File: src/rtl/ahbl_apb_pkg.sv
// Shared definitions for the AHB-Lite to APB3 bridge: AHB transfer and
// response encodings, the bridge state enum and the timeout counter width.
package ahbl_apb_pkg;

    // AHB-Lite HTRANS encodings; bit 1 set marks an active transfer
    localparam logic [1:0] HTRANS_IDLE   = 2'b00;
    localparam logic [1:0] HTRANS_BUSY   = 2'b01;
    localparam logic [1:0] HTRANS_NONSEQ = 2'b10;
    localparam logic [1:0] HTRANS_SEQ    = 2'b11;

    // AHB-Lite HRESP encodings
    localparam logic HRESP_OKAY  = 1'b0;
    localparam logic HRESP_ERROR = 1'b1;

    // Width of the ACCESS-phase timeout counter
    localparam int TMO_CNT_W = 16;

    typedef enum logic [2:0] {
        ST_IDLE,
        ST_WDATA,
        ST_SETUP,
        ST_ACCESS,
        ST_ERR1,
        ST_ERR2
    } bridge_state_e;

    // True for NONSEQ and SEQ transfers
    function automatic logic htrans_active(input logic [1:0] htrans);
        return htrans[1];
    endfunction

endpackage

File: src/rtl/apb_timeout_ctr.sv
// ACCESS-phase watchdog: counts stalled ACCESS cycles and flags the cycle
// in which the stall reaches TIMEOUT_CYCLES.
module apb_timeout_ctr
    import ahbl_apb_pkg::*;
#(
    parameter int TIMEOUT_CYCLES = 255
) (
    input  logic clk_i,
    input  logic rst_ni,
    input  logic clear_i,
    input  logic count_i,
    output logic expire_o
);

    localparam logic [TMO_CNT_W-1:0] TERM = TMO_CNT_W'(TIMEOUT_CYCLES - 1);

    logic [TMO_CNT_W-1:0] cnt_q;
    logic [TMO_CNT_W-1:0] cnt_d;

    // Clear when ACCESS is about to be entered, count each stalled ACCESS cycle
    always_comb begin
        cnt_d = cnt_q;
        if (clear_i) begin
            cnt_d = '0;
        end else if (count_i) begin
            cnt_d = cnt_q + TMO_CNT_W'(1);
        end
    end

    // Counter register
    always_ff @(posedge clk_i) begin
        if (!rst_ni) begin
            cnt_q <= '0;
        end else begin
            cnt_q <= cnt_d;
        end
    end

    // The stalled cycle that would make the count reach TIMEOUT_CYCLES aborts
    assign expire_o = count_i && (cnt_q == TERM);

endmodule

File: src/rtl/ahbl_to_apb_bridge.sv
// AHB-Lite slave to APB3 master bridge. Each active AHB single transfer
// becomes one APB3 transfer; HREADYOUT stays low until the APB side
// completes and PSLVERR turns into a two-cycle AHB ERROR response.
// Optional ACCESS-phase timeout with sticky TIMEOUT_FLAG: define APB_TIMEOUT_EN.
module ahbl_to_apb_bridge
    import ahbl_apb_pkg::*;
#(
    parameter int APB_AWIDTH     = 12,
    parameter int TIMEOUT_CYCLES = 255
) (
    input  logic                  HCLK,
    input  logic                  HRESETN,
    input  logic                  HSEL,
    input  logic [31:0]           HADDR,
    input  logic [1:0]            HTRANS,
    input  logic                  HWRITE,
    input  logic [2:0]            HSIZE,
    input  logic [31:0]           HWDATA,
    input  logic                  HREADY,
    output logic                  HREADYOUT,
    output logic                  HRESP,
    output logic [31:0]           HRDATA,
    output logic [APB_AWIDTH-1:0] PADDR,
    output logic                  PSEL,
    output logic                  PENABLE,
    output logic                  PWRITE,
    output logic [31:0]           PWDATA,
    input  logic [31:0]           PRDATA,
    input  logic                  PREADY,
    input  logic                  PSLVERR
`ifdef APB_TIMEOUT_EN
    ,
    output logic                  TIMEOUT_FLAG
`endif
);

    bridge_state_e state_q;
    bridge_state_e state_d;

    logic [APB_AWIDTH-1:0] paddr_q;
    logic                  pwrite_q;
    logic [31:0]           pwdata_q;
    logic [31:0]           hrdata_q;

    logic accept;
    logic apb_done;
    logic tmo_expire;

    // HSIZE is ignored (always full-word) and only the low address bits reach APB
    logic unused_bits;
    assign unused_bits = ^{HSIZE, HTRANS[0], HADDR};

    assign accept   = HSEL && htrans_active(HTRANS) && HREADY &&
                      ((state_q == ST_IDLE) || (state_q == ST_ERR2));
    assign apb_done = (state_q == ST_ACCESS) && PREADY;

`ifdef APB_TIMEOUT_EN
    logic timeout_flag_q;

    apb_timeout_ctr #(
        .TIMEOUT_CYCLES(TIMEOUT_CYCLES)
    ) u_timeout (
        .clk_i   (HCLK),
        .rst_ni  (HRESETN),
        .clear_i (state_q == ST_SETUP),
        .count_i ((state_q == ST_ACCESS) && !PREADY),
        .expire_o(tmo_expire)
    );

    // Sticky record that an APB access was aborted; only reset clears it
    always_ff @(posedge HCLK) begin
        if (!HRESETN) begin
            timeout_flag_q <= 1'b0;
        end else if (tmo_expire) begin
            timeout_flag_q <= 1'b1;
        end
    end

    assign TIMEOUT_FLAG = timeout_flag_q;
`else
    assign tmo_expire = 1'b0;
`endif

    // Next-state decode of the transfer sequencer
    always_comb begin
        state_d = state_q;
        case (state_q)
            ST_IDLE, ST_ERR2: begin
                if (accept) begin
                    state_d = HWRITE ? ST_WDATA : ST_SETUP;
                end else begin
                    state_d = ST_IDLE;
                end
            end
            ST_WDATA:  state_d = ST_SETUP;
            ST_SETUP:  state_d = ST_ACCESS;
            ST_ACCESS: begin
                if (PREADY) begin
                    state_d = PSLVERR ? ST_ERR1 : ST_IDLE;
                end else if (tmo_expire) begin
                    state_d = ST_ERR1;
                end
            end
            ST_ERR1:   state_d = ST_ERR2;
            default:   state_d = ST_IDLE;
        endcase
    end

    // State register; reset discards any transfer in flight
    always_ff @(posedge HCLK) begin
        if (!HRESETN) begin
            state_q <= ST_IDLE;
        end else begin
            state_q <= state_d;
        end
    end

    // APB address/data capture and AHB read-data return
    always_ff @(posedge HCLK) begin
        if (!HRESETN) begin
            paddr_q  <= '0;
            pwrite_q <= 1'b0;
            pwdata_q <= '0;
            hrdata_q <= '0;
        end else begin
            if (accept) begin
                paddr_q  <= HADDR[APB_AWIDTH-1:0];
                pwrite_q <= HWRITE;
            end
            if (state_q == ST_WDATA) begin
                pwdata_q <= HWDATA;
            end
            if (apb_done && !PSLVERR && !pwrite_q) begin
                hrdata_q <= PRDATA;
            end
        end
    end

    // Bus controls come straight from the state register
    assign HREADYOUT = (state_q == ST_IDLE) || (state_q == ST_ERR2);
    assign HRESP     = ((state_q == ST_ERR1) || (state_q == ST_ERR2)) ? HRESP_ERROR : HRESP_OKAY;
    assign PSEL      = (state_q == ST_SETUP) || (state_q == ST_ACCESS);
    assign PENABLE   = (state_q == ST_ACCESS);
    assign PADDR     = paddr_q;
    assign PWRITE    = pwrite_q;
    assign PWDATA    = pwdata_q;
    assign HRDATA    = hrdata_q;

endmodule

File: config.mk
export PLATFORM = ihp-sg13g2
export DESIGN_NAME = ahbl_to_apb_bridge
export DESIGN_NICKNAME = d
export VERILOG_FILES = /design/src/rtl/ahbl_apb_pkg.sv /design/src/rtl/apb_timeout_ctr.sv /design/src/rtl/ahbl_to_apb_bridge.sv
export SDC_FILE = /design/constraint.sdc
export NUM_CORES = 1
export LEC_CHECK = 0
export ABC_AREA = 1
export BUFFER_PORTS_ARGS = -buffer_cell sg13g2_buf_2
export CAP_MARGIN = 5
export CORE_ASPECT_RATIO = 1.75
export CORE_MARGIN = 20
export CORE_UTILIZATION = 49
export CTS_BUF_LIST = sg13g2_buf_4 sg13g2_buf_8
export DETAILED_ROUTE_END_ITERATION = 7
export PLACE_DENSITY = 0.81
export SETUP_SLACK_MARGIN = 0.5
export SLEW_MARGIN = 20
export SYNTH_ARGS = -nofsm -noshare
export SYNTH_HDL_FRONTEND = slang
export SYNTH_HIERARCHICAL = 1
export SYNTH_SLANG_ARGS = --single-unit
File: constraint.sdc
create_clock -name HCLK -period 1.5 [get_ports HCLK]
set_clock_uncertainty 0.2 [all_clocks]
set_input_delay 0.075 -clock HCLK [delete_from_list [all_inputs] [get_ports HCLK]]
set_output_delay 0.075 -clock HCLK [all_outputs]
set_load 0.01 [all_outputs]
# After elaboration in Yosys (flattened, before gate mapping)
# Index checks and enable logic that the tools add are counted.
[classes] eq_ne=6 n_reduce_logical=13 n_mux=6
[op_table] op="one-hot mux 3 bit (5 select lines)" n=1
[op_table] op="equality test 3 x 2 -> 1 bit (second input constant)" n=2
[op_table] op="equality test 3 bit (second input constant)" n=2
[op_table] op="logical AND 1 bit" n=6
[op_table] op="two-way mux 3 bit" n=2
[op_table] op="two-way mux 2 bit" n=2
[op_table] op="equality test 3 x 1 -> 1 bit (second input constant)" n=1
[op_table] op="logical NOT 3 bit" n=1
[op_table] op="logical OR 1 bit" n=3
[op_table] op="logical NOT 1 bit" n=2
[op_table] op="!= test 2 x 1 -> 1 bit (second input constant)" n=1
[op_table] op="OR reduction 2 bit" n=1
[op_table] op="two-way mux 1 bit" n=1
[word_totals] input_bits=108 reg_bits=80

# Longest topological paths before layout
# Gate-level depths: netlist of run 1.
[logic_depth] word_depth=5 mapped_depth=8 depth_no_buf=7

# Worst setup path before layout of run 1
# Ideal clock, no wire load.
[synth_path] path_type="flip-flop to flip-flop" startpoint="reg state_q[2]" endpoint="reg hrdata_q[10], in the netlist HRDATA[10]" required_ns=1.169 slack_ns=0.322 synth_period_minus_slack_ns=1.178 path_stages_with_launch=8 arrival_time_ns=0.847 setup_ns=0.131 cell_sequence="dfrbpq_1 -> inv_8 -> nand2_2 -> nor2_2 -> nand2_2 -> buf_8 -> nor2_1 -> nor3_2"
[synth_between] elab_chain_len=4
[synth_lines] element="from (decl)" line="ahbl_to_apb_bridge.sv:37" rtl="bridge_state_e state_q;"
[synth_lines] element="from (signal assigned)" line="ahbl_to_apb_bridge.sv:114" rtl="state_q <= state_d;"
[synth_lines] element="equality test 3 x 2 -> 1 bit"
[synth_lines] element="named net PENABLE" line="ahbl_to_apb_bridge.sv:25" rtl="output logic PENABLE,"
[synth_lines] element="logical AND 1 bit" line="ahbl_to_apb_bridge.sv:55" rtl="assign apb_done = (state_q == ST_ACCESS) && PREADY;"
[synth_lines] element="logical AND 1 bit (2 in a row)" line="ahbl_to_apb_bridge.sv:133" rtl="if (apb_done && !PSLVERR && !pwrite_q) begin"
[synth_lines] element="to (signal assigned)" line="ahbl_to_apb_bridge.sv:124" rtl="hrdata_q <= '0;"
[synth_lines] element="to (signal assigned)" line="ahbl_to_apb_bridge.sv:134" rtl="hrdata_q <= PRDATA;"
[synth_lines] element="to (decl)" line="ahbl_to_apb_bridge.sv:43" rtl="logic [31:0] hrdata_q;"
# The timed path passes the listed nets, and every way through them passes these cells.
# A chain may end at the register's enable or synchronous reset.

# Final worst setup path of run 1
[layout_path] startpoint="reg state_q[2]" endpoint="reg paddr_q[8], in the netlist PADDR[8]"
[layout_between] elab_chain_len=3 elab_cells_between_ends=4 classes_between="eq/ne: 1; reduce/logical: 3"
[layout_lines] element="equality test 3 bit or logical NOT 3 bit (tied branches)" line="ahbl_to_apb_bridge.sv:54" rtl="((state_q == ST_IDLE) || (state_q == ST_ERR2));"
[layout_lines] element="logical OR 1 bit (*)" line="ahbl_to_apb_bridge.sv:54"
[layout_lines] element="logical AND 1 bit (*)" line="ahbl_to_apb_bridge.sv:53" rtl="assign accept = HSEL && htrans_active(HTRANS) && HREADY &&"
[layout_lines] element="to (signal assigned)" line="ahbl_to_apb_bridge.sv:127" rtl="paddr_q <= HADDR[APB_AWIDTH-1:0];"
[layout_lines] element="to (decl)" line="ahbl_to_apb_bridge.sv:40" rtl="logic [APB_AWIDTH-1:0] paddr_q;"
# Every way passes the cells marked *; elsewhere a longest branch is shown, timed or not.

==> flow_results.xml, run 1 <==
<?xml version="1.0" encoding="UTF-8"?>
<metrics>
  <group name="outcome">
    <metric name="outcome" unit="">finished with violations</metric>
    <metric name="violations" unit="">hold timing, fanout limit</metric>
  </group>
  <group name="placement">
    <metric name="finalWeightedCongestion" unit="">0.595</metric>
    <metric name="detailed_place.area" unit="um^2">8880</metric>
    <metric name="post-place-ws" unit="ns">0.128</metric>
    <metric name="hpwlAfterDp" unit="mm">12.6</metric>
    <metric name="port_buffers" unit="">164</metric>
    <metric name="placedCellCount" unit="">652</metric>
  </group>
  <group name="grt">
    <metric name="via_count_of_the_first_global_routing_pass" unit="">4155</metric>
    <metric name="busiest_layer" unit="">Metal2</metric>
    <metric name="gr-usage-metal3" unit="%">15.2</metric>
    <metric name="track_usage" unit="%">12.4</metric>
    <metric name="globalRoutemetal4Util" unit="%">1.07</metric>
    <metric name="grt_start_max_net_pins" unit="">17</metric>
    <metric name="total_congestion_overflow_after_global_routing" unit="">0</metric>
    <metric name="global_route_metal2_utilization" unit="%">35.4</metric>
    <metric name="antenna_violations_before_repair" unit="">0</metric>
    <metric name="global_route_wire_length_before_repair" unit="mm">32.8</metric>
  </group>
  <group name="critical_path">
    <metric name="end_kind" unit="">flip-flop</metric>
    <metric name="crit_arrival" unit="ns">1.22</metric>
    <metric name="setup.worst_path.start_class" unit="">flip-flop</metric>
    <metric name="timing.setup.critical_path_class" unit="">flip-flop to flip-flop</metric>
    <metric name="cp_max_fo" unit="">5</metric>
    <metric name="worstPathRequired" unit="ns">1.41</metric>
  </group>
  <group name="route">
    <metric name="drt.antenna.violating_nets" unit="">0</metric>
    <metric name="drcViolationCount" unit="">0</metric>
    <metric name="wl" unit="mm">26.7</metric>
    <metric name="drtIter0Drc" unit="">584</metric>
    <metric name="wl_per_cell" unit="um">33.3</metric>
    <metric name="routed_via_density" unit="">5.78</metric>
    <metric name="drt-pass1-iter-count" unit="">5</metric>
    <metric name="num_vias" unit="">4637</metric>
  </group>
  <group name="floorplan">
    <metric name="die_width" unit="um">128</metric>
    <metric name="fp.dieArea" unit="um^2">25000</metric>
    <metric name="start_util" unit="%">50.4</metric>
    <metric name="num_rows" unit="">40</metric>
    <metric name="well_tap_count" unit="">0</metric>
    <metric name="floorplan.die.height" unit="um">195</metric>
    <metric name="placeableCoreArea" unit="um^2">13300</metric>
    <metric name="io-pin-count" unit="">189</metric>
  </group>
  <group name="clock_network">
    <metric name="htree_num_levels" unit="">4</metric>
    <metric name="cts_root_buf" unit="">sg13g2_buf_8</metric>
    <metric name="cts_tree" unit="">done</metric>
    <metric name="clock_pin_slew_reported_for_the_worst_setup_and_hold_paths_after_clock_tree_synthesis" unit="ns">0.03</metric>
    <metric name="clock_latency" unit="ns">0.24</metric>
    <metric name="clock_sinks" unit="">80</metric>
    <metric name="numCtsBuffers" unit="">17</metric>
    <metric name="clk_path_buf_depth" unit="">2</metric>
    <metric name="hold_buffers" unit="">83</metric>
  </group>
  <group name="sta">
    <metric name="worst_pin_slew" unit="ns">0.258</metric>
    <metric name="tns" unit="ns">0</metric>
    <metric name="timing.slew.headroom" unit="%">89.7</metric>
    <metric name="final_critical_path_setup_slack" unit="ns">0.192</metric>
    <metric name="final-setup-viol-count" unit="">0</metric>
    <metric name="rsz0062_at_grt" unit="">yes</metric>
    <metric name="finalHoldWorstSlack" unit="ns">-0.00222</metric>
    <metric name="final_hold_viol_count" unit="">1</metric>
    <metric name="finalMaxSlewViolations" unit="">0</metric>
    <metric name="max_freq" unit="MHz">765</metric>
    <metric name="post-route-period-util" unit="%">87.2</metric>
    <metric name="layout_min_cycle_time" unit="ns">1.31</metric>
    <metric name="drv_fanout" unit="">1</metric>
  </group>
  <group name="power">
    <metric name="seqPwrFrac" unit="%">57.7</metric>
    <metric name="ir_drop" unit="mV">7.84</metric>
    <metric name="p_per_area" unit="nW/um^2">435</metric>
    <metric name="comb_power_share" unit="%">13.3</metric>
    <metric name="power.share.clock" unit="%">29.0</metric>
    <metric name="p_leak" unit="nW">222</metric>
    <metric name="power.share.switching" unit="%">19.8</metric>
    <metric name="switching_power" unit="W">0.00105</metric>
    <metric name="cellInternalPower" unit="W">0.00423</metric>
  </group>
  <group name="layout">
    <metric name="final_design_area_no_fill" unit="um^2">12100</metric>
    <metric name="layout.cells.non_filler" unit="">802</metric>
    <metric name="final_layout_size_suffix_gt1_share" unit="%">41.6</metric>
    <metric name="nets" unit="">897</metric>
    <metric name="insertedDiodeCount" unit="">0</metric>
    <metric name="final.fill_count" unit="">325</metric>
    <metric name="area.growth.synth_to_final" unit="%">81.0</metric>
  </group>
  <group name="logic_synthesis">
    <metric name="main_combinational_cell_family_by_area_after_synthesis" unit="">simple AND/OR/NAND/NOR gates</metric>
    <metric name="synth-seq-area-share" unit="%">58.6</metric>
    <metric name="synth.largest_area_cell" unit="">sg13g2_dfrbpq_1</metric>
    <metric name="ys.flop_type" unit="">sg13g2_dfrbpq_1</metric>
    <metric name="synth_cell_type_count" unit="">21</metric>
    <metric name="synth-simple-area-share" unit="%">22.7</metric>
    <metric name="netlist.area_leader.share" unit="%">58.6</metric>
    <metric name="yosys-mux-area-fraction" unit="%">0</metric>
    <metric name="synth.area.top_cells" unit="">sg13g2_dfrbpq_1, sg13g2_nor2_1, sg13g2_nor3_2</metric>
    <metric name="post_synth.cell_area_avg" unit="um^2">17.0</metric>
    <metric name="compound_gate_fraction_of_synth_area" unit="%">9.35</metric>
    <metric name="synth_cells" unit="">393</metric>
    <metric name="synth-seq-cells" unit="">80</metric>
    <metric name="yosys.cell_count.top_type" unit="">sg13g2_nor2_1</metric>
    <metric name="syn_area" unit="um^2">6690</metric>
    <metric name="xor_xnor_fraction_of_synth_area" unit="%">0.217</metric>
    <metric name="synth.top_cells.by_count" unit="">sg13g2_nor2_1, sg13g2_dfrbpq_1, sg13g2_inv_1, sg13g2_a21oi_1, sg13g2_o21ai_1</metric>
    <metric name="synth_warnings" unit="">3</metric>
  </group>
  <group name="run">
    <metric name="cap_viol_max_count" unit="">0</metric>
  </group>
  <group name="min_path">
    <metric name="worstHoldPathType" unit="">input port to flip-flop</metric>
  </group>
</metrics>
-- power by group through the flow --
stage / logic, W / clock network, W / registers, W
5_1_grt: 0.000739 / 0.00161 / 0.00305
3_3_place_gp: 0.000348 / 0 / 0.00306
4_1_cts: 0.000582 / 0.00146 / 0.00304
2_1_floorplan: 0.000153 / 0 / 0.00308
3_5_place_dp: 0.000358 / 0 / 0.00306
6_report: 0.000700 / 0.00153 / 0.00305
-- area by class of cell --
type / instances / area, um^2 / area share [%]
multi-input cells: 235 / 2450 / 20.2
tie cells: 80 / 581 / 4.79
clock buffers: 17 / 401 / 3.31
repair buffers: 322 / 4360 / 36.0
clock inverters: 15 / 81.6 / 0.674
flip-flops and latches: 80 / 3920 / 32.4
inverters: 53 / 321 / 2.65
-- cell usage in the layout, fill, tap and decap left out, types with 33 or more instances in the layout --
master	synthesis	routed
sg13g2_inv_1	51	64
sg13g2_buf_8	6	38
sg13g2_nor2_2	3	44
sg13g2_dlygate4sd3_1	0	83
sg13g2_nor3_2	30	35
sg13g2_nor2_1	88	47
sg13g2_buf_2	8	167
sg13g2_dfrbpq_1	80	77
sg13g2_buf_1	9	33
sg13g2_tiehi	1	80
-- metal layers --
layer,wire length [um],part of all wire (%),up-vias
Metal1,-,-,2035
Metal2,14000,52,2205
Metal3,9160,34,395
Metal4,3510,13,2
Metal5,19,0.071,-
-- flip-flops by register name (all words and copies together) (netlist names) --
name,count
PADDR,12
PWDATA,32
state_q,3
PWRITE,1
HRDATA,32
-- worst paths after layout --
| path | from | endpoint | slack [ns] | cells past startpoint |
|---|---|---|---|---|
| worst max-delay path | state_q[2] | PADDR[8] | 0.19 | 7 |
| worst min-delay path | HREADY | state_q[0] | -0.002 | 4 |
| worst max register to register | state_q[2] | PADDR[8] | 0.19 | 7 |
| worst min register to register | PWDATA[25] | PWDATA[25] | 0.09 | 2 |
-- metrics by stage --
| step | power [W] | hold WS [ns] | utilization, % |
|---|---|---|---|
| floorplan | 0.00323 | -0.00658 | - |
| global placement | 0.00341 | 0.0583 | 66.8 |
| detailed placement | 0.00342 | 0.0640 | 66.8 |
| CTS | 0.00508 | -0.0505 | 87.3 |
| global route | 0.00539 | -0.0324 | 91.2 |
| finish | 0.00528 | -0.00222 | 91.2 |
-- cells by family after synthesis --
logic type / count (synthesis)
buf+inv: 77
compound gates: 69
xor+xnor: 1
flops: 80
simple gates: 165
other cells: 1
-- worst max-delay path, stage by stage, from the launching register on --
cell and delay, ns:
sg13g2_dfrbpq_2 0.22, sg13g2_buf_2 0.10, sg13g2_xnor2_1 0.12, sg13g2_nand3_1 0.12, sg13g2_buf_4 0.13, sg13g2_buf_2 0.11
sg13g2_nor2_1 0.13, sg13g2_nor2_2 0.07
-- what timing repair did --
item / CTS / global route
hold endpoints to repair: 80 / 1
endpoints found under the setup margin: 80 / 84
resized for setup: 89 / 51
pin swaps: 15 / 27
setup buffers: 25 / 10
No activity file was read; power rests on OpenSTA's default activity.
==> run 2: changes to the inputs <==
--- a/config.mk
+++ b/config.mk
@@ -8,7 +8,7 @@
 export ABC_AREA = 1
 export BUFFER_PORTS_ARGS = -buffer_cell sg13g2_buf_2
 export CAP_MARGIN = 5
-export CORE_ASPECT_RATIO = 1.75
+export CORE_ASPECT_RATIO = 1.5
 export CORE_MARGIN = 20
 export CORE_UTILIZATION = 49
 export CTS_BUF_LIST = sg13g2_buf_4 sg13g2_buf_8
==> flow_results.xml, run 2 (same netlist as run 1, synthesis figures left out) <==
<?xml version="1.0" encoding="UTF-8"?>
<metrics>
  <group name="outcome">
    <metric name="outcome" unit="">finished with violations</metric>
    <metric name="violations" unit="">fanout limit</metric>
  </group>
  <group name="sta">
    <metric name="finalMaxSlewViolations" unit="">0</metric>
    <metric name="timing.slew.headroom" unit="%">89.9</metric>
    <metric name="max_freq" unit="MHz">790</metric>
    <metric name="rsz0062_at_grt" unit="">yes</metric>
    <metric name="post-route-period-util" unit="%">84.4</metric>
    <metric name="drv_fanout" unit="">1</metric>
    <metric name="final-setup-viol-count" unit="">0</metric>
    <metric name="layout_min_cycle_time" unit="ns">1.27</metric>
    <metric name="final_hold_viol_count" unit="">0</metric>
    <metric name="final_critical_path_setup_slack" unit="ns">0.234</metric>
    <metric name="tns" unit="ns">0</metric>
    <metric name="worst_pin_slew" unit="ns">0.254</metric>
  </group>
  <group name="layout">
    <metric name="layout.cells.non_filler" unit="">813</metric>
    <metric name="mostFrequentLayoutCell" unit="">sg13g2_buf_2</metric>
    <metric name="layout_common_cells" unit="">sg13g2_buf_2, sg13g2_dlygate4sd3_1, sg13g2_tiehi, sg13g2_dfrbpq_1, sg13g2_inv_1</metric>
    <metric name="area.growth.synth_to_final" unit="%">81.6</metric>
    <metric name="nets" unit="">908</metric>
    <metric name="final_layout_size_suffix_gt1_share" unit="%">41.1</metric>
    <metric name="final.fill_count" unit="">309</metric>
    <metric name="insertedDiodeCount" unit="">0</metric>
    <metric name="final_design_area_no_fill" unit="um^2">12100</metric>
  </group>
  <group name="floorplan">
    <metric name="die_width" unit="um">135</metric>
    <metric name="well_tap_count" unit="">0</metric>
    <metric name="num_rows" unit="">37</metric>
    <metric name="placeableCoreArea" unit="um^2">13300</metric>
    <metric name="fp.dieArea" unit="um^2">24800</metric>
    <metric name="floorplan.die.height" unit="um">183</metric>
    <metric name="io-pin-count" unit="">189</metric>
    <metric name="start_util" unit="%">50.3</metric>
  </group>
  <group name="critical_path">
    <metric name="setup.worst_path.start" unit="">state_q[0]</metric>
    <metric name="cp_max_fo" unit="">6</metric>
    <metric name="regToRegStartpoint" unit="">state_q[0]</metric>
    <metric name="timing.setup.critical_path_class" unit="">flip-flop to flip-flop</metric>
    <metric name="end_kind" unit="">flip-flop</metric>
    <metric name="crit_arrival" unit="ns">1.13</metric>
    <metric name="worstPathRequired" unit="ns">1.37</metric>
    <metric name="setup.worst_path.start_class" unit="">flip-flop</metric>
  </group>
  <group name="clock_network">
    <metric name="clock_latency" unit="ns">0.23</metric>
    <metric name="clock_sinks" unit="">80</metric>
    <metric name="numCtsBuffers" unit="">17</metric>
    <metric name="htree_num_levels" unit="">4</metric>
    <metric name="cts_tree" unit="">done</metric>
    <metric name="clk_path_buf_depth" unit="">2</metric>
    <metric name="clock_pin_slew_reported_for_the_worst_setup_and_hold_paths_after_clock_tree_synthesis" unit="ns">0.03</metric>
    <metric name="cts_root_buf" unit="">sg13g2_buf_8</metric>
  </group>
  <group name="route">
    <metric name="wl_per_cell" unit="um">30.4</metric>
    <metric name="detail_route.wirelength.metal2" unit="mm">13.9</metric>
    <metric name="drt.antenna.violating_nets" unit="">0</metric>
    <metric name="drt-pass1-iter-count" unit="">5</metric>
    <metric name="wl" unit="mm">24.7</metric>
    <metric name="routed_via_density" unit="">5.61</metric>
    <metric name="num_vias" unit="">4559</metric>
    <metric name="drcViolationCount" unit="">0</metric>
    <metric name="wl_metal4" unit="mm">2.37</metric>
    <metric name="metal3RoutedLength" unit="mm">8.43</metric>
    <metric name="drtIter0Drc" unit="">419</metric>
  </group>
  <group name="placement">
    <metric name="hpwlAfterDp" unit="mm">12.3</metric>
    <metric name="port_buffers" unit="">164</metric>
    <metric name="detailed_place.area" unit="um^2">8890</metric>
    <metric name="post-place-ws" unit="ns">0.159</metric>
    <metric name="placedCellCount" unit="">653</metric>
    <metric name="finalWeightedCongestion" unit="">0.577</metric>
  </group>
  <group name="power">
    <metric name="ir_drop" unit="mV">3.60</metric>
    <metric name="p_per_area" unit="nW/um^2">432</metric>
    <metric name="p_leak" unit="nW">225</metric>
  </group>
  <group name="grt">
    <metric name="total_congestion_overflow_after_global_routing" unit="">0</metric>
    <metric name="grt_start_max_net_pins" unit="">17</metric>
    <metric name="via_count_of_the_first_global_routing_pass" unit="">4166</metric>
    <metric name="track_usage" unit="%">11.9</metric>
    <metric name="antenna_violations_before_repair" unit="">0</metric>
    <metric name="global_route_wire_length_before_repair" unit="mm">31.5</metric>
  </group>
  <group name="min_path">
    <metric name="worstHoldPathType" unit="">input port to flip-flop</metric>
    <metric name="hold_path.startpoint" unit="">HRESETN</metric>
  </group>
  <group name="run">
    <metric name="cap_viol_max_count" unit="">0</metric>
  </group>
</metrics>
## run 2: cell types whose count changed in the layout (fill, tap and decap cells not counted), moves of 3 or more
cell            change
sg13g2_a21oi_1      +3
sg13g2_a21oi_2      -3
sg13g2_buf_1        +6
sg13g2_buf_2        +5
## run 2: cell type report
cell class	count	area, um^2	share of cell area (%)
repair buffers	333	4400	36.2
clock inverters	15	81.6	0.672
inverters	53	337	2.78
flip-flops and latches	80	3920	32.3
tie cells	80	581	4.78
multi-input cells	235	2430	20.0
clock buffers	17	401	3.30
## run 2: timing repair
| item | 4_1_cts | 5_1_grt |
|---|---|---|
| endpoints found under the hold margin | 80 | 0 |
| resized for setup | 75 | 65 |
| hold buffers | 85 | 0 |
| endpoints found under the setup margin | 80 | 84 |
| pin swaps | 24 | 29 |
| setup buffers | 24 | 19 |
## run 2: power by group
part           switching [W]  internal, W
Clock               0.000646     0.000856
Sequential         0.0000398      0.00301
Combinational       0.000320     0.000378
## run 2: per-layer routing
layer   vias to the layer above  global-route usage (%)
Metal1                     2060                       -
Metal4                        2                    1.20
Metal5                        -                       0
Metal2                     2213                    34.4
Metal3                      284                    14.4
## run 2: worst max-delay path, cell delays in order, from the launching register on
cell             delay [ns]
sg13g2_dfrbpq_2        0.22
sg13g2_nand3_1         0.15
sg13g2_buf_2           0.13
sg13g2_buf_8           0.10
sg13g2_buf_1           0.12
sg13g2_a21oi_1         0.19
## run 2: stage by stage
step	total power, W	hold slack [ns]	utilization (%)
3_3_place_gp	0.00341	0.0570	66.9
6_report	0.00525	0.0783	91.4
3_5_place_dp	0.00342	0.0613	66.9
2_1_floorplan	0.00323	-0.00658	-
4_1_cts	0.00507	0.00667	86.0
5_1_grt	0.00539	0.0772	91.4
## run 2: path summary, 6_finish.rpt
path	to	slack (ns)	cells after the start
setup reg to reg	PWDATA[14]	0.23	5
hold / removal	PWDATA[25]	0.08	4
setup / recovery	PWDATA[14]	0.23	5
hold reg to reg	PWDATA[3]	0.09	2
==> run 3: changes to the inputs <==
==> constraint.sdc (replaced) <==
create_clock -name HCLK -period 1.2 [get_ports HCLK]
set_clock_uncertainty 0.2 [all_clocks]
set_input_delay 0.06 -clock HCLK [delete_from_list [all_inputs] [get_ports HCLK]]
set_output_delay 0.06 -clock HCLK [all_outputs]
set_load 0.01 [all_outputs]
==> flow_results.xml, run 3 (same netlist as run 1, synthesis figures left out) <==
<?xml version="1.0" encoding="UTF-8"?>
<metrics>
  <group name="sta">
    <metric name="finalHoldWorstSlack" unit="ns">-0.172</metric>
    <metric name="final-setup-viol-count" unit="">35</metric>
    <metric name="max_freq" unit="MHz">772</metric>
    <metric name="drv_fanout" unit="">1</metric>
    <metric name="final_hold_viol_count" unit="">34</metric>
    <metric name="worst_pin_slew" unit="ns">0.272</metric>
    <metric name="final_critical_path_setup_slack" unit="ns">-0.0949</metric>
    <metric name="finalMaxSlewViolations" unit="">0</metric>
    <metric name="tns" unit="ns">-1.11</metric>
    <metric name="layout_min_cycle_time" unit="ns">1.29</metric>
    <metric name="timing.slew.headroom" unit="%">89.1</metric>
    <metric name="rsz0062_at_grt" unit="">yes</metric>
    <metric name="post-route-period-util" unit="%">108</metric>
  </group>
  <group name="floorplan">
    <metric name="floorplan.die.height" unit="um">183</metric>
    <metric name="well_tap_count" unit="">0</metric>
    <metric name="io-pin-count" unit="">189</metric>
    <metric name="placeableCoreArea" unit="um^2">13300</metric>
    <metric name="start_util" unit="%">50.3</metric>
    <metric name="fp.dieArea" unit="um^2">24800</metric>
    <metric name="num_rows" unit="">37</metric>
    <metric name="die_width" unit="um">135</metric>
  </group>
  <group name="grt">
    <metric name="antenna_violations_before_repair" unit="">0</metric>
    <metric name="track_usage" unit="%">11.6</metric>
    <metric name="via_count_of_the_first_global_routing_pass" unit="">4067</metric>
    <metric name="grt_start_max_net_pins" unit="">17</metric>
    <metric name="global_route_wire_length_before_repair" unit="mm">30.4</metric>
    <metric name="total_congestion_overflow_after_global_routing" unit="">0</metric>
  </group>
  <group name="route">
    <metric name="drt.antenna.violating_nets" unit="">0</metric>
    <metric name="metal3RoutedLength" unit="mm">9.43</metric>
    <metric name="wl_metal4" unit="mm">3.04</metric>
    <metric name="drtIter0Drc" unit="">470</metric>
    <metric name="wl" unit="mm">27.7</metric>
    <metric name="drcViolationCount" unit="">0</metric>
    <metric name="routed_via_density" unit="">5.89</metric>
    <metric name="num_vias" unit="">4903</metric>
    <metric name="drt-pass1-iter-count" unit="">5</metric>
    <metric name="detail_route.wirelength.metal2" unit="mm">15.1</metric>
    <metric name="wl_per_cell" unit="um">33.2</metric>
  </group>
  <group name="run">
    <metric name="cap_viol_max_count" unit="">0</metric>
  </group>
  <group name="min_path">
    <metric name="hold_path_depth" unit="">3</metric>
    <metric name="hold_path_end" unit="">HRDATA[15]</metric>
    <metric name="worstHoldPathType" unit="">input port to flip-flop</metric>
    <metric name="hold_path.startpoint" unit="">PRDATA[15]</metric>
  </group>
  <group name="clock_network">
    <metric name="clk_path_buf_depth" unit="">2</metric>
    <metric name="numCtsBuffers" unit="">17</metric>
    <metric name="clock_pin_slew_reported_for_the_worst_setup_and_hold_paths_after_clock_tree_synthesis" unit="ns">0.03</metric>
    <metric name="clock_sinks" unit="">80</metric>
    <metric name="cts_tree" unit="">done</metric>
    <metric name="cts_root_buf" unit="">sg13g2_buf_8</metric>
    <metric name="htree_num_levels" unit="">4</metric>
    <metric name="clock_latency" unit="ns">0.23</metric>
  </group>
  <group name="critical_path">
    <metric name="end_kind" unit="">flip-flop</metric>
    <metric name="regToRegStartpoint" unit="">state_q[2]</metric>
    <metric name="setup.worst_path.start_class" unit="">flip-flop</metric>
    <metric name="ff2ff_setup_slack" unit="ns">-0.09</metric>
    <metric name="crit_arrival" unit="ns">1.20</metric>
    <metric name="timing.reg2reg.worst_path_depth" unit="">7</metric>
    <metric name="cp_max_fo" unit="">7</metric>
    <metric name="worstPathRequired" unit="ns">1.10</metric>
    <metric name="setup.worst_path.start" unit="">state_q[2]</metric>
    <metric name="timing.rr.end" unit="">PWDATA[1]</metric>
    <metric name="timing.setup.critical_path_class" unit="">flip-flop to flip-flop</metric>
  </group>
  <group name="power">
    <metric name="power.share.clock" unit="%">29.0</metric>
    <metric name="power.share.switching" unit="%">19.8</metric>
    <metric name="switching_power" unit="W">0.00131</metric>
    <metric name="cellInternalPower" unit="W">0.00532</metric>
    <metric name="p_per_area" unit="nW/um^2">532</metric>
    <metric name="ir_drop" unit="mV">6.34</metric>
    <metric name="p_leak" unit="nW">219</metric>
    <metric name="seqPwrFrac" unit="%">57.7</metric>
    <metric name="comb_power_share" unit="%">13.3</metric>
  </group>
  <group name="layout">
    <metric name="nets" unit="">928</metric>
    <metric name="final_core_utilization" unit="%">93.9</metric>
    <metric name="mostFrequentLayoutCell" unit="">sg13g2_buf_2</metric>
    <metric name="layout.cells.non_filler" unit="">833</metric>
    <metric name="final.fill_count" unit="">276</metric>
    <metric name="final_layout_size_suffix_gt1_share" unit="%">46.7</metric>
    <metric name="insertedDiodeCount" unit="">0</metric>
    <metric name="area.growth.synth_to_final" unit="%">86.5</metric>
    <metric name="final_design_area_no_fill" unit="um^2">12500</metric>
    <metric name="layout_common_cells" unit="">sg13g2_buf_2, sg13g2_buf_1, sg13g2_tiehi, sg13g2_buf_8, sg13g2_inv_1</metric>
  </group>
  <group name="placement">
    <metric name="hpwlAfterDp" unit="mm">12.7</metric>
    <metric name="placedCellCount" unit="">653</metric>
    <metric name="finalWeightedCongestion" unit="">0.567</metric>
    <metric name="port_buffers" unit="">164</metric>
    <metric name="detailed_place.area" unit="um^2">8960</metric>
  </group>
  <group name="outcome">
    <metric name="outcome" unit="">finished with violations</metric>
    <metric name="violations" unit="">hold timing, fanout limit, setup timing</metric>
  </group>
</metrics>
## run 3: cell count changes in the layout (fill, tap and decap cells not counted), moves of 2 or more
cell                  previous run  this run
sg13g2_buf_4                     1         3
sg13g2_nor2_2                   46        62
sg13g2_buf_1                    39        95
sg13g2_nor2_1                   45        29
sg13g2_buf_16                   14        11
sg13g2_buf_8                    39        74
sg13g2_dfrbpq_2                  3        40
sg13g2_dlygate4sd3_1            84        46
sg13g2_buf_2                   172       141
sg13g2_dfrbpq_1                 77        40
## run 3: stage by stage
stage | worst slack [ns] | power (W)
2_1_floorplan | 0.0609 | 0.00406
3_3_place_gp | 0.00204 | 0.00427
3_5_place_dp | -0.0399 | 0.00429
4_1_cts | 0.0683 | 0.00630
5_1_grt | -0.123 | 0.00679
6_report | -0.0949 | 0.00663
## run 3: what timing repair did
action / CTS / global route
pin swaps: 20 / 29
gates cloned: 0 / 0
hold buffers: 43 / 3
setup buffers: 80 / 22
endpoints found under the setup margin: 161 / 161
gates resized for setup: 82 / 121
hold endpoints to repair: 80 / 38
## run 3: layout make-up
type,count,area [um^2],share of cell area (%)
Timing Repair Buffer,353,4610,36.9
Clock inverter,15,81.6,0.654
Sequential cell,80,3990,32.0
Clock buffer,17,401,3.21
Multi-Input combinational cell,235,2480,19.9
Tie cell,80,581,4.65
Inverter,53,337,2.70
## run 3: worst max-delay path by stage
stage | endpoint | cells after the start | slack (ns)
6_report | PWDATA[1] | 7 | -0.09
3_3_place_gp | HRDATA[10] | 9 | 0.002
2_1_floorplan | HRDATA[10] | 7 | 0.06
3_5_place_dp | HRDATA[5] | 9 | -0.04
5_1_grt | PWDATA[10] | 7 | -0.12
4_1_cts | PADDR[5] | 7 | 0.07
## run 3: worst max-delay path, cell delays in order, from the launching register on
cell and delay (ns):
sg13g2_dfrbpq_2 0.22, sg13g2_inv_8 0.03, sg13g2_nand3_1 0.16, sg13g2_buf_2 0.16, sg13g2_buf_16 0.10, sg13g2_buf_16 0.08, sg13g2_o21ai_1 0.13, sg13g2_a21oi_1 0.08
## run 3: layer usage
metal	track usage, %	share of wire (%)	vias to the layer above
Metal1	-	-	2100
Metal2	33.2	55	2375
Metal3	14.7	34	416
Metal4	0.525	11	12
Metal5	0	0.15	-
## run 3: power groups by stage
stage / clock network (W) / logic, W / registers, W
2_1_floorplan: 0 / 0.000212 / 0.00385
5_1_grt: 0.00202 / 0.000933 / 0.00384
3_5_place_dp: 0 / 0.000459 / 0.00383
6_report: 0.00192 / 0.000883 / 0.00383
3_3_place_gp: 0 / 0.000444 / 0.00383
4_1_cts: 0.00184 / 0.000666 / 0.00380
